<file path="src/rtl/teclado_pkg.sv">
// teclado_pkg: shared types and constants for the keypad contact emulator.
package teclado_pkg;
  typedef enum logic [3:0] {
    COL0 = 4'b0111,
    COL1 = 4'b1011,
    COL2 = 4'b1101,
    COL3 = 4'b1110
  } col_e;
  typedef enum logic [1:0] {
    IDLE,
    PRESS_BOUNCE,
    HOLD,
    RELEASE_BOUNCE
  } state_e;
  localparam logic [3:0] ROW_IDLE = 4'b1111;
endpackage

</file>
<file path="src/rtl/teclado_emulador_lfsr8.sv">
// lfsr8: 8-bit Fibonacci LFSR (taps 8,6,5,4), seeded 8'hA5, free-running.
module lfsr8 (
  input  logic       clk,
  input  logic       rst,
  output logic [7:0] lfsr_o
);
  always_ff @(posedge clk or posedge rst)
    if (rst) lfsr_o <= 8'hA5;
    else lfsr_o <= {lfsr_o[6:0], lfsr_o[7] ^ lfsr_o[5] ^ lfsr_o[4] ^ lfsr_o[3]};
endmodule

</file>
<file path="src/rtl/teclado_emulador.sv">
// teclado_emulador: emulates one matrix-keypad press with bounce, hold and release phases.
// Define TECLADO_BOUNCE_EMU_EN to make the contact chatter pseudo-randomly inside the bounce windows.
module teclado_emulador
  import teclado_pkg::*;
#(
  parameter int unsigned HOLD_CYCLES   = 600,
  parameter int unsigned BOUNCE_CYCLES = 40
) (
  input  logic       clk,
  input  logic       rst,
  input  logic       start,
  input  logic [3:0] key_code,
  input  logic [3:0] col_in,
  output logic [3:0] row_out,
  output logic       busy,
  output logic       done
);
  localparam logic [15:0] B = 16'(BOUNCE_CYCLES);
  localparam logic [15:0] H = 16'(HOLD_CYCLES);
  // Zero-length phases are skipped by jumping straight to the next non-empty one.
  localparam state_e AFTER_HOLD = (B != 16'd0) ? RELEASE_BOUNCE : IDLE;
  localparam state_e AFTER_PB   = (H != 16'd0) ? HOLD : AFTER_HOLD;
  localparam state_e AFTER_IDLE = (B != 16'd0) ? PRESS_BOUNCE : AFTER_PB;
  state_e      state_q, state_d;
  logic [15:0] cnt_q, cnt_d;
  logic [3:0]  key_q, key_d;
  logic        contact_q, contact_d, busy_q, done_q, done_d, pb_c, rb_c;
`ifdef TECLADO_BOUNCE_EMU_EN
  logic [7:0] lfsr;
  logic       last_b;
  lfsr8 u_lfsr (.clk(clk), .rst(rst), .lfsr_o(lfsr));
  assign last_b = cnt_d == B - 16'd1;
  assign pb_c   = last_b | lfsr[0];
  assign rb_c   = ~last_b & lfsr[0];
`else
  assign pb_c = 1'b0;
  assign rb_c = 1'b1;
`endif
  always_comb begin
    state_d = state_q;
    cnt_d   = cnt_q + 16'd1;
    key_d   = key_q;
    done_d  = 1'b0;
    case (state_q)
      IDLE: begin
        cnt_d = 16'd0;
        if (start) begin
          key_d   = key_code;
          state_d = AFTER_IDLE;
          done_d  = AFTER_IDLE == IDLE;
        end
      end
      PRESS_BOUNCE: if (cnt_q == B - 16'd1) begin
        state_d = AFTER_PB;
        cnt_d   = 16'd0;
      end
      HOLD: if (cnt_q == H - 16'd1) begin
        state_d = AFTER_HOLD;
        cnt_d   = 16'd0;
      end
      default: if (cnt_q == B - 16'd1) begin
        state_d = IDLE;
        cnt_d   = 16'd0;
      end
    endcase
    if (state_q != IDLE && state_d == IDLE) done_d = 1'b1;
    contact_d = (state_d == HOLD) | (state_d == PRESS_BOUNCE & pb_c) | (state_d == RELEASE_BOUNCE & rb_c);
  end
  always_ff @(posedge clk or posedge rst)
    if (rst) begin
      state_q   <= IDLE;
      cnt_q     <= 16'd0;
      key_q     <= 4'd0;
      contact_q <= 1'b0;
      busy_q    <= 1'b0;
      done_q    <= 1'b0;
    end else begin
      state_q   <= state_d;
      cnt_q     <= cnt_d;
      key_q     <= key_d;
      contact_q <= contact_d;
      busy_q    <= state_d != IDLE;
      done_q    <= done_d;
    end
  // Only the latched target column can close the latched row.
  always_comb begin
    row_out = ROW_IDLE;
    if (contact_q && !col_in[2'd3 - key_q[1:0]]) row_out[2'd3 - key_q[3:2]] = 1'b0;
  end
  assign busy = busy_q;
  assign done = done_q;
endmodule

</file>
<file path="config.mk">
export PLATFORM = ihp-sg13g2
export DESIGN_NAME = teclado_emulador
export DESIGN_NICKNAME = d
export VERILOG_FILES = /design/src/rtl/teclado_pkg.sv /design/src/rtl/teclado_emulador_lfsr8.sv /design/src/rtl/teclado_emulador.sv
export SDC_FILE = /design/constraint.sdc
export NUM_CORES = 1
export LEC_CHECK = 0
export BUFFER_PORTS_ARGS = -buffer_cell sg13g2_buf_2
export CAP_MARGIN = 20
export CORE_UTILIZATION = 40
export CTS_BUF_LIST = sg13g2_buf_8
export CTS_CLUSTER_DIAMETER = 40
export DETAILED_ROUTE_END_ITERATION = 12
export HOLD_SLACK_MARGIN = 0.12
export PLACE_DENSITY = 0.68
export SETUP_SLACK_MARGIN = 0.1
export SYNTH_ARGS = -nofsm -noshare
export SYNTH_HDL_FRONTEND = slang
export SYNTH_SLANG_ARGS = --single-unit
</file>
<file path="constraint.sdc">
create_clock -name clk -period 2.1 [get_ports clk]
set_input_delay 0.105 -clock clk [delete_from_list [all_inputs] [get_ports clk]]
set_output_delay 0.105 -clock clk [all_outputs]
set_load 0.01 [all_outputs]
</file>
==> results of run 1 <==
## flip-flops by register name, indices dropped and copies added (netlist names)
register / flops
state_q: 1
busy: 1
key_q: 4
cnt_q: 16
done: 1
contact_q: 1
## per-stage QoR
step | instance area, sq um | power [W] | cells | util [%]
after floorplan | 2160 | 0.000620 | 118 | -
after global placement | 2340 | 0.000630 | 138 | 44.6
after detailed placement | 2340 | 0.000631 | 138 | 44.6
after CTS | 2460 | 0.000910 | 143 | 46.9
after global routing | 2460 | 0.000930 | 143 | 46.9
final | 2460 | 0.000906 | 143 | 46.9
## power breakdown
| part | internal (W) | total, W | switching [W] |
|---|---|---|---|
| Clock | 0.000175 | 0.000281 | 0.000105 |
| Sequential | 0.000608 | 0.000609 | 0 |
| Combinational | 0.00000741 | 0.0000167 | 0.00000931 |
## metal layers
layer / vias to the layer above / part of all wire, % / global-route usage [%]
Metal1: 471 / - / -
Metal2: 385 / 60 / 12.1
Metal3: 4 / 39 / 5.94
Metal4: 0 / 0.84 / 0
Metal5: - / 0 / 0
## area by class of cell
class                   count  area, sq um  share of cell area (%)
inverters                   9         49.0                    1.99
multi-input cells          84          933                    38.0
flip-flops and latches     24         1180                    47.9
clock buffers               5          118                    4.80
repair buffers             21          181                    7.39
## cells in the mapped netlist, drive strengths merged
| cell type | count |
|---|---|
| nor4 | 5 |
| mux4 | 1 |
| nand2 | 7 |
| nand3b | 1 |
| nor2b | 4 |
| a22oi | 1 |
| dfrbpq | 24 |
| nor3 | 6 |
| mux2 | 6 |
| nor2 | 20 |
| buf | 1 |
| and2 | 2 |
| and3 | 1 |
| inv | 9 |
| nand4 | 7 |
| nand2b | 2 |
| nand3 | 4 |
| xor2 | 2 |
| o21ai | 3 |
| xnor2 | 12 |
## logic make-up after synthesis
| logic type | synth area share, % |
|---|---|
| AOI/OAI and AO/OA | 1.76 |
| and+or+nand+nor | 25.1 |
| xor gates and xnor gates | 9.39 |
| muxes | 6.79 |
| buffers and inverters | 2.60 |
| DFF | 54.3 |
## critical path, stage by stage (launching register included)
cell,delay (ns)
dfrbpq_1,0.22
nand4_1,0.36
nor4_2,0.25
nand2_1,0.10
mux2_1,0.14
## worst min path at each step
| stage | endpoint | slack [ns] | cells past startpoint |
|---|---|---|---|
| 5_1_grt | key_q[1] | 0.15 | 2 |
| 2_1_floorplan | busy | 0.22 | 2 |
| 3_3_place_gp | key_q[0] | 0.30 | 2 |
| 6_report | busy | 0.16 | 3 |
| 4_1_cts | busy | 0.15 | 3 |
| 3_5_place_dp | busy | 0.30 | 3 |
==> results.py, run 1 <==
metrics = {
    "status": {
        "status": "complete, no violations",
    },
    "logic_synthesis": {
        "synth_area_leaders": "dfrbpq_1 (54%), xnor2_1 (8.0%), nor2_1 (6.7%)",
        "synth.largest_area_cell": "dfrbpq_1",
        "synth.yosys.seq_area_share_pct": 54.3,
        "synth_area_sq_mm": 0.00216,
        "syn_nets": 129,
        "synthCells": 118,
        "synthDistinctLibCells": 22,
        "synth_top_area_share_pct": 54.3,
        "ys_warn_count": 1,
        "avgSynthCellArea_sq_um": 18.3,
        "ys_ff_latch": 24,
    },
    "final_layout": {
        "nets": 156,
        "final_layout_size_suffix_gt1_share_pct": 16.8,
        "syn_to_final_growth_pct": 13.5,
        "nFillCells": 311,
        "final_cell_mix": "dfrbpq_1 (24), nor2_1 (20), buf_2 (16)",
        "antenna_cells": 0,
        "final_common_cell": "dfrbpq_1",
    },
    "sta": {
        "max_slew_margin_pct": 84.9,
        "period_minus_slack_ns": 1.18,
        "rsz0062_at_grt": "false",
        "fmax_mhz": 844,
        "setup_viol_count_final": 0,
        "fin_tns_setup_ns": 0,
        "tightest_slew_ns": 0.379,
        "drv_fanout": 0,
        "final-hold-violation-count": 0,
        "fin_ws_ns": 0.915,
        "fin_crit_sh_pct": 56.4,
        "fin_skew_ns": 0.00176,
        "hold_slack_ns": 0.158,
        "slew_violations": 0,
    },
    "routing": {
        "drtPass1Iterations": 4,
        "routedWlPerCell_um": 23.3,
        "metal2_length_um": 2020,
        "routed_wl_um": 3340,
        "avgViaCountPerCell": 6.01,
        "dr_wl_metal4_um": 28,
        "metal3WireLength_um": 1290,
        "drc": 0,
        "drt-initial-drc-count": 61,
        "ant_nets": 0,
        "vias": 860,
    },
    "clock_tree": {
        "cts_made_buffers": 5,
        "htree_levels": 2,
        "clock_latency_ns": 0.14,
        "cts_sinks": 24,
        "postCtsResizedCells": 0,
        "clockBufferDepth": 2,
        "cts_tree": "done",
        "cts_root_buffer": "buf_8",
        "path_clk_slew_ns": 0.03,
        "post_cts.repair.setup_buffers": 0,
        "ctsHoldBuffers": 0,
    },
    "global_routing": {
        "grt_pass1_vias": 897,
        "antenna_found_initial": 0,
        "overflow": 0,
        "grt_pass1_wl_um": 5720,
        "grtUsageTotal_pct": 4.30,
        "grt_max_degree": 9,
    },
    "worst_setup_path": {
        "crit_path_max_fanout": 6,
        "r2r_cells": 4,
        "crit_path_start_kind": "flip-flop",
        "worstPathRequired_ns": 2.12,
        "crit_end": "cnt_q[15]",
        "end_kind": "flip-flop",
        "crit_type": "flip-flop to flip-flop",
        "reg2reg_slack_ns": 0.92,
        "worstReg2RegEnd": "cnt_q[15]",
        "r2r-start": "cnt_q[3]",
        "setup.worst_path.start": "cnt_q[3]",
        "cp_data_arrival_time_ns": 1.21,
    },
    "die": {
        "dieArea_sq_mm": 0.0118,
        "die_y_um": 109,
        "core.rowCount": 19,
        "coreArea_sq_mm": 0.00524,
        "die_w_um": 109,
        "ios": 17,
        "num_tap_cells": 0,
        "initial_core_util_pct": 41.3,
    },
    "pwr": {
        "ir_worst_vdd_v": 0.00152,
        "power_density_mw_per_mm2": 369,
        "leakagePower_nw": 184,
    },
    "placed_design": {
        "gp_congestion": 0.486,
        "dp_slack_ns": 0.906,
        "place_hpwl_um": 2670,
        "io_buffers": 16,
    },
    "min_path": {
        "hold_path_class": "input port to flip-flop",
        "hold_start": "start",
    },
    "job": {
        "drv_cap": 0,
    },
}
Note: power is estimated with default switching activity, not from simulation.
==> run 2: changes to the inputs <==
--- a/config.mk
+++ b/config.mk
@@ -12,7 +12,7 @@
 export CTS_CLUSTER_DIAMETER = 40
 export DETAILED_ROUTE_END_ITERATION = 12
 export HOLD_SLACK_MARGIN = 0.12
-export PLACE_DENSITY = 0.68
+export PLACE_DENSITY = 0.7
 export SETUP_SLACK_MARGIN = 0.1
 export SYNTH_ARGS = -nofsm -noshare
 export SYNTH_HDL_FRONTEND = slang
==> constraint.sdc (replaced) <==
create_clock -name clk -period 1 [get_ports clk]
set_input_delay 0.05 -clock clk [delete_from_list [all_inputs] [get_ports clk]]
set_output_delay 0.05 -clock clk [all_outputs]
set_load 0.01 [all_outputs]
==> results.py, run 2 (synthesis results as in run 1) <==
metrics = {
    "global_routing": {
        "grtUsageTotal_pct": 5.20,
        "gr-usage-metal3_pct": 7.94,
        "grt_use_metal2_pct": 13.7,
        "grt_max_degree": 9,
        "gr-max-usage-layer": "Metal2",
        "grt_pass1_vias": 1116,
        "use_metal4_pct": 0,
        "antenna_found_initial": 0,
        "overflow": 0,
        "grt_pass1_wl_um": 6900,
    },
    "pwr": {
        "p_sw_share_pct": 13.6,
        "power.share.clock_pct": 31.8,
        "p_seq_share_pct": 65.6,
        "ir_worst_vdd_v": 0.00728,
        "p_sw_w": 0.000266,
        "leakagePower_nw": 163,
        "power_density_mw_per_mm2": 651,
        "p_int_w": 0.00169,
        "comb_power_share_pct": 2.6,
    },
    "clock_tree": {
        "clockBufferDepth": 2,
        "cts_made_buffers": 5,
        "path_clk_slew_ns": 0.03,
        "htree_levels": 2,
        "clock_latency_ns": 0.14,
        "cts_root_buffer": "buf_8",
        "cts_sinks": 24,
        "cts_tree": "done",
    },
    "worst_setup_path": {
        "worst-path-buf-inv": 2,
        "crit_slowest_cell": "dfrbpq_2",
        "critical_path.top_delay_family": "simple AND/OR/NAND/NOR gates",
        "worstPathRequired_ns": 1.02,
        "crit_type": "flip-flop to flip-flop",
        "cp_data_arrival_time_ns": 1.02,
        "setup.worst_path.start": "cnt_q[2]",
        "cpPeakStageDelay_ns": 0.19,
        "path_depth": 6,
        "crit_path_start_kind": "flip-flop",
        "r2r-start": "cnt_q[2]",
        "r2r_cells": 6,
        "end_kind": "flip-flop",
        "crit_path_max_fanout": 5,
        "critical_path.cell_chain": "and3_1, nand4_1, buf_2, nor3_2, buf_1, nor3_1",
    },
    "die": {
        "die_y_um": 109,
        "num_tap_cells": 0,
        "die_w_um": 109,
        "initial_core_util_pct": 41.3,
        "dieArea_sq_mm": 0.0118,
        "coreArea_sq_mm": 0.00524,
        "core.rowCount": 19,
        "ios": 17,
    },
    "routing": {
        "vias": 1086,
        "routedWlPerCell_um": 21.7,
        "drc": 0,
        "ant_nets": 0,
        "routed_wl_um": 4130,
        "drtPass1Iterations": 4,
        "avgViaCountPerCell": 5.72,
        "drt-initial-drc-count": 111,
    },
    "sta": {
        "drv_fanout": 0,
        "setup_viol_count_final": 1,
        "rsz0062_at_grt": "true",
        "fmax_mhz": 1000,
        "fin_ws_ns": -0.000126,
        "period_minus_slack_ns": 1.00,
        "tightest_slew_ns": 0.213,
        "final-hold-violation-count": 0,
        "fin_crit_sh_pct": 100,
        "hold_slack_ns": 0.240,
        "fin_skew_ns": 0.00429,
        "max_slew_margin_pct": 91.5,
        "slew_violations": 0,
    },
    "final_layout": {
        "final_cells": 190,
        "final_cell_mix": "buf_2 (33), buf_1 (24), nor2_1 (16)",
        "nets": 200,
        "nFillCells": 263,
        "register_area_sq_mm": 0.00119,
        "multi_input_area_sq_mm": 0.00101,
        "antenna_cells": 0,
        "final_common_cell": "buf_2",
        "syn_to_final_growth_pct": 38.6,
        "final_layout_size_suffix_gt1_share_pct": 34.2,
        "largest_reg_flops": 16,
        "regMostFlops": "cnt_q",
        "largest_registers": "cnt_q x16, key_q x4",
    },
    "placed_design": {
        "io_buffers": 16,
        "place_hpwl_um": 2840,
        "gp_congestion": 0.530,
        "placedCellCount": 162,
    },
    "status": {
        "status": "complete, but fails checks",
        "violations": "negative setup slack",
    },
    "job": {
        "drv_cap": 0,
    },
    "min_path": {
        "hold_path_class": "input port to asynchronous set/reset pin",
    },
}
==> run 2: repair_timing <==
action,in CTS,in global routing
resized for setup,11,23
pin swaps,11,12
hold endpoints to repair,5,0
hold buffers,5,0
setup buffers,8,7
endpoints found under the setup margin,19,24
==> run 2: per-layer routing <==
metal	vias up	share of wire (%)	routed length (um)
Metal1	571	-	-
Metal2	486	52	2150
Metal3	29	45	1870
Metal4	0	2.9	118
Metal5	-	0	0
==> run 2: path summary, 6_finish.rpt <==
kind                       endpoint  slack, ns
min in group clk           key_q[0]       0.34
max reg2reg                cnt_q[5]    -0.0001
min                        key_q[0]       0.24
max                        cnt_q[5]    -0.0001
max in group asynchronous  cnt_q[3]       0.47
min reg2reg                key_q[0]       0.34
==> run 2: final cells by class <==
class,instances,share of cell area [%]
Clock inverter,3,0.544
Clock buffer,5,3.93
Sequential cell,24,39.7
Multi-Input combinational cell,84,33.6
Inverter,9,1.63
Timing Repair Buffer,65,20.6
==> run 2: power groups by stage <==
| stage | Clock [W] | Sequential, W | Combinational [W] |
|---|---|---|---|
| 2_1_floorplan | 0 | 0.00129 | 0.0000142 |
| 3_3_place_gp | 0 | 0.00129 | 0.0000348 |
| 3_5_place_dp | 0 | 0.00129 | 0.0000365 |
| 4_1_cts | 0.000631 | 0.00128 | 0.0000509 |
| 5_1_grt | 0.000671 | 0.00128 | 0.0000554 |
| 6_report | 0.000621 | 0.00128 | 0.0000507 |
==> run 2: per-stage QoR <==
stage	setup TNS [ns]	setup WS, ns	util, %	total power, W	instance area [sq um]
floorplan	-0.0185	-0.0185	-	0.00131	2170
global placement	0	0.000137	48.2	0.00133	2530
detailed placement	-0.0138	-0.00639	48.2	0.00133	2530
CTS	0	0.0167	54.8	0.00196	2870
global route	-0.766	-0.0773	57.3	0.00201	3000
finish	-0.000126	-0.000126	57.3	0.00195	3000
==> run 3: changes to the inputs <==
==> constraint.sdc (replaced) <==
create_clock -name clk -period 0.9 [get_ports clk]
set_input_delay 0.045 -clock clk [delete_from_list [all_inputs] [get_ports clk]]
set_output_delay 0.045 -clock clk [all_outputs]
set_load 0.01 [all_outputs]
==> results.py, run 3 (synthesis results as in run 1) <==
metrics = {
    "pwr": {
        "p_sw_share_pct": 13.4,
        "p_int_w": 0.00188,
        "power.share.clock_pct": 31.6,
        "p_seq_share_pct": 65.7,
        "power_density_mw_per_mm2": 680,
        "leakagePower_nw": 152,
        "ir_worst_vdd_v": 0.00486,
        "p_sw_w": 0.000290,
        "fin_total_pwr_w": 0.00217,
        "comb_power_share_pct": 2.7,
    },
    "placed_design": {
        "placed_area_sq_mm": 0.00265,
        "place_hpwl_um": 3040,
        "io_buffers": 16,
        "placedCellCount": 170,
        "gp_congestion": 0.513,
    },
    "worst_setup_path": {
        "critical_path.top_delay_family": "simple AND/OR/NAND/NOR gates",
        "end_kind": "flip-flop",
        "crit_type": "flip-flop to flip-flop",
        "crit_path_max_fanout": 4,
        "cpPeakStageDelay_ns": 0.20,
        "worst-path-buf-inv": 2,
        "cp_data_arrival_time_ns": 1.02,
        "critical_path.cell_chain": "buf_8, nand4_1, nor4_2, buf_1, xnor2_1, nor2_1",
        "crit_path_start_kind": "flip-flop",
        "crit_slowest_cell": "dfrbpq_2",
        "worstPathRequired_ns": 0.92,
    },
    "sta": {
        "final-hold-violation-count": 0,
        "fmax_mhz": 999,
        "tightest_slew_ns": 0.217,
        "fin_skew_ns": 0.00264,
        "setup_viol_count_final": 21,
        "max_slew_margin_pct": 91.3,
        "drv_fanout": 0,
        "fin_crit_sh_pct": 111,
        "period_minus_slack_ns": 1.00,
        "rsz0062_at_grt": "true",
        "slew_violations": 0,
        "fin_ws_ns": -0.101,
    },
    "die": {
        "die_w_um": 109,
        "die_y_um": 109,
        "coreArea_sq_mm": 0.00524,
        "ios": 17,
        "dieArea_sq_mm": 0.0118,
        "initial_core_util_pct": 41.3,
        "num_tap_cells": 0,
        "core.rowCount": 19,
    },
    "job": {
        "drv_cap": 0,
    },
    "routing": {
        "vias": 1099,
        "metal2_length_um": 2610,
        "routedWlPerCell_um": 22.7,
        "drt-initial-drc-count": 80,
        "drc": 0,
        "dr_wl_metal4_um": 91,
        "ant_nets": 0,
        "avgViaCountPerCell": 5.55,
        "routed_wl_um": 4500,
        "drtPass1Iterations": 4,
        "metal3WireLength_um": 1800,
    },
    "final_layout": {
        "nFillCells": 264,
        "nets": 208,
        "regMostFlops": "cnt_q",
        "final_cells": 198,
        "antenna_cells": 0,
        "final_layout_size_suffix_gt1_share_pct": 37.9,
        "final_common_cell": "buf_1",
        "utilization_pct": 60.9,
        "finalInstanceArea_sq_mm": 0.00319,
        "largest_reg_flops": 16,
        "syn_to_final_growth_pct": 47.4,
        "largest_registers": "cnt_q x16, key_q x4",
        "final_cell_mix": "buf_1 (30), buf_2 (25), nor2_1 (15), dfrbpq_2 (15), buf_8 (13)",
    },
    "status": {
        "status": "complete, but fails checks",
        "violations": "negative setup slack",
    },
    "clock_tree": {
        "clock_latency_ns": 0.14,
        "htree_levels": 2,
        "cts_root_buffer": "buf_8",
        "clockBufferDepth": 2,
        "path_clk_slew_ns": 0.03,
        "cts_made_buffers": 5,
        "cts_sinks": 24,
        "cts_tree": "done",
    },
    "global_routing": {
        "grt_pass1_vias": 1062,
        "grt_max_degree": 9,
        "grtUsageTotal_pct": 5.39,
        "grt_pass1_wl_um": 6960,
        "antenna_found_initial": 0,
        "overflow": 0,
    },
    "min_path": {
        "hold_path_class": "input port to asynchronous set/reset pin",
    },
}
-- run 3: changes by cell type in the layout (fill, tap and decap cells not counted), sizes merged --
| cell | delta |
|---|---|
| buf | +8 |
-- run 3: area by class of cell --
type	instances	area [sq um]	share of cell area (%)
clock buffers	5	118	3.70
clock inverters	3	16.3	0.512
inverters	9	49.0	1.54
multi-input cells	84	1020	31.9
flip-flops and latches	24	1200	37.7
repair buffers	73	787	24.7
-- run 3: repair_timing --
action | CTS | global route
pin swaps | 16 | 14
gates resized for setup | 18 | 19
hold buffers | 5 | 0
setup endpoints to repair | 21 | 24
setup buffers | 5 | 10
endpoints found under the hold margin | 5 | 0
-- run 3: path summary, 6_finish.rpt --
kind / from / end / slack [ns] / depth (start not counted)
setup / recovery: cnt_q[10] / cnt_q[14] / -0.10 / 6
max in group asynchronous: rst / cnt_q[11] / 0.43 / 3
hold / removal: rst / contact_q / 0.28 / 2
hold reg to reg: state_q[0] / state_q[0] / 0.33 / 2
min in group clk: state_q[0] / state_q[0] / 0.33 / 2
setup reg to reg: cnt_q[10] / cnt_q[14] / -0.10 / 6
-- run 3: metal layers --
| layer | vias to the layer above | part of all wire, % | track usage (%) |
|---|---|---|---|
| Metal5 | - | 0 | 0 |
| Metal4 | 0 | 2.0 | 0.163 |
| Metal1 | 580 | - | - |
| Metal2 | 494 | 58 | 15.0 |
| Metal3 | 25 | 40 | 7.46 |
-- run 3: per-stage QoR --
step	setup slack, ns	TNS [ns]	hold WS [ns]
after CTS	-0.0875	-1.06	0.284
after detailed placement	-0.136	-0.843	0.244
after floorplan	-0.118	-0.744	0.155
after global placement	-0.0848	-0.491	0.241
after global routing	-0.179	-2.60	0.321
final	-0.101	-1.31	0.283
-- run 3: power by group through the flow --
stage	combinational, W	sequential (W)	clock, W
3_5_place_dp	0.0000437	0.00144	0
6_report	0.0000589	0.00143	0.000685
2_1_floorplan	0.0000157	0.00144	0
3_3_place_gp	0.0000416	0.00144	0
5_1_grt	0.0000644	0.00142	0.000734
4_1_cts	0.0000579	0.00142	0.000700
-- run 3: worst register-to-register path: stages, from the launching register on --
cell	delay [ns]
dfrbpq_2	0.20
buf_8	0.08
nand4_1	0.14
nor4_2	0.20
buf_1	0.12
xnor2_1	0.07
nor2_1	0.07
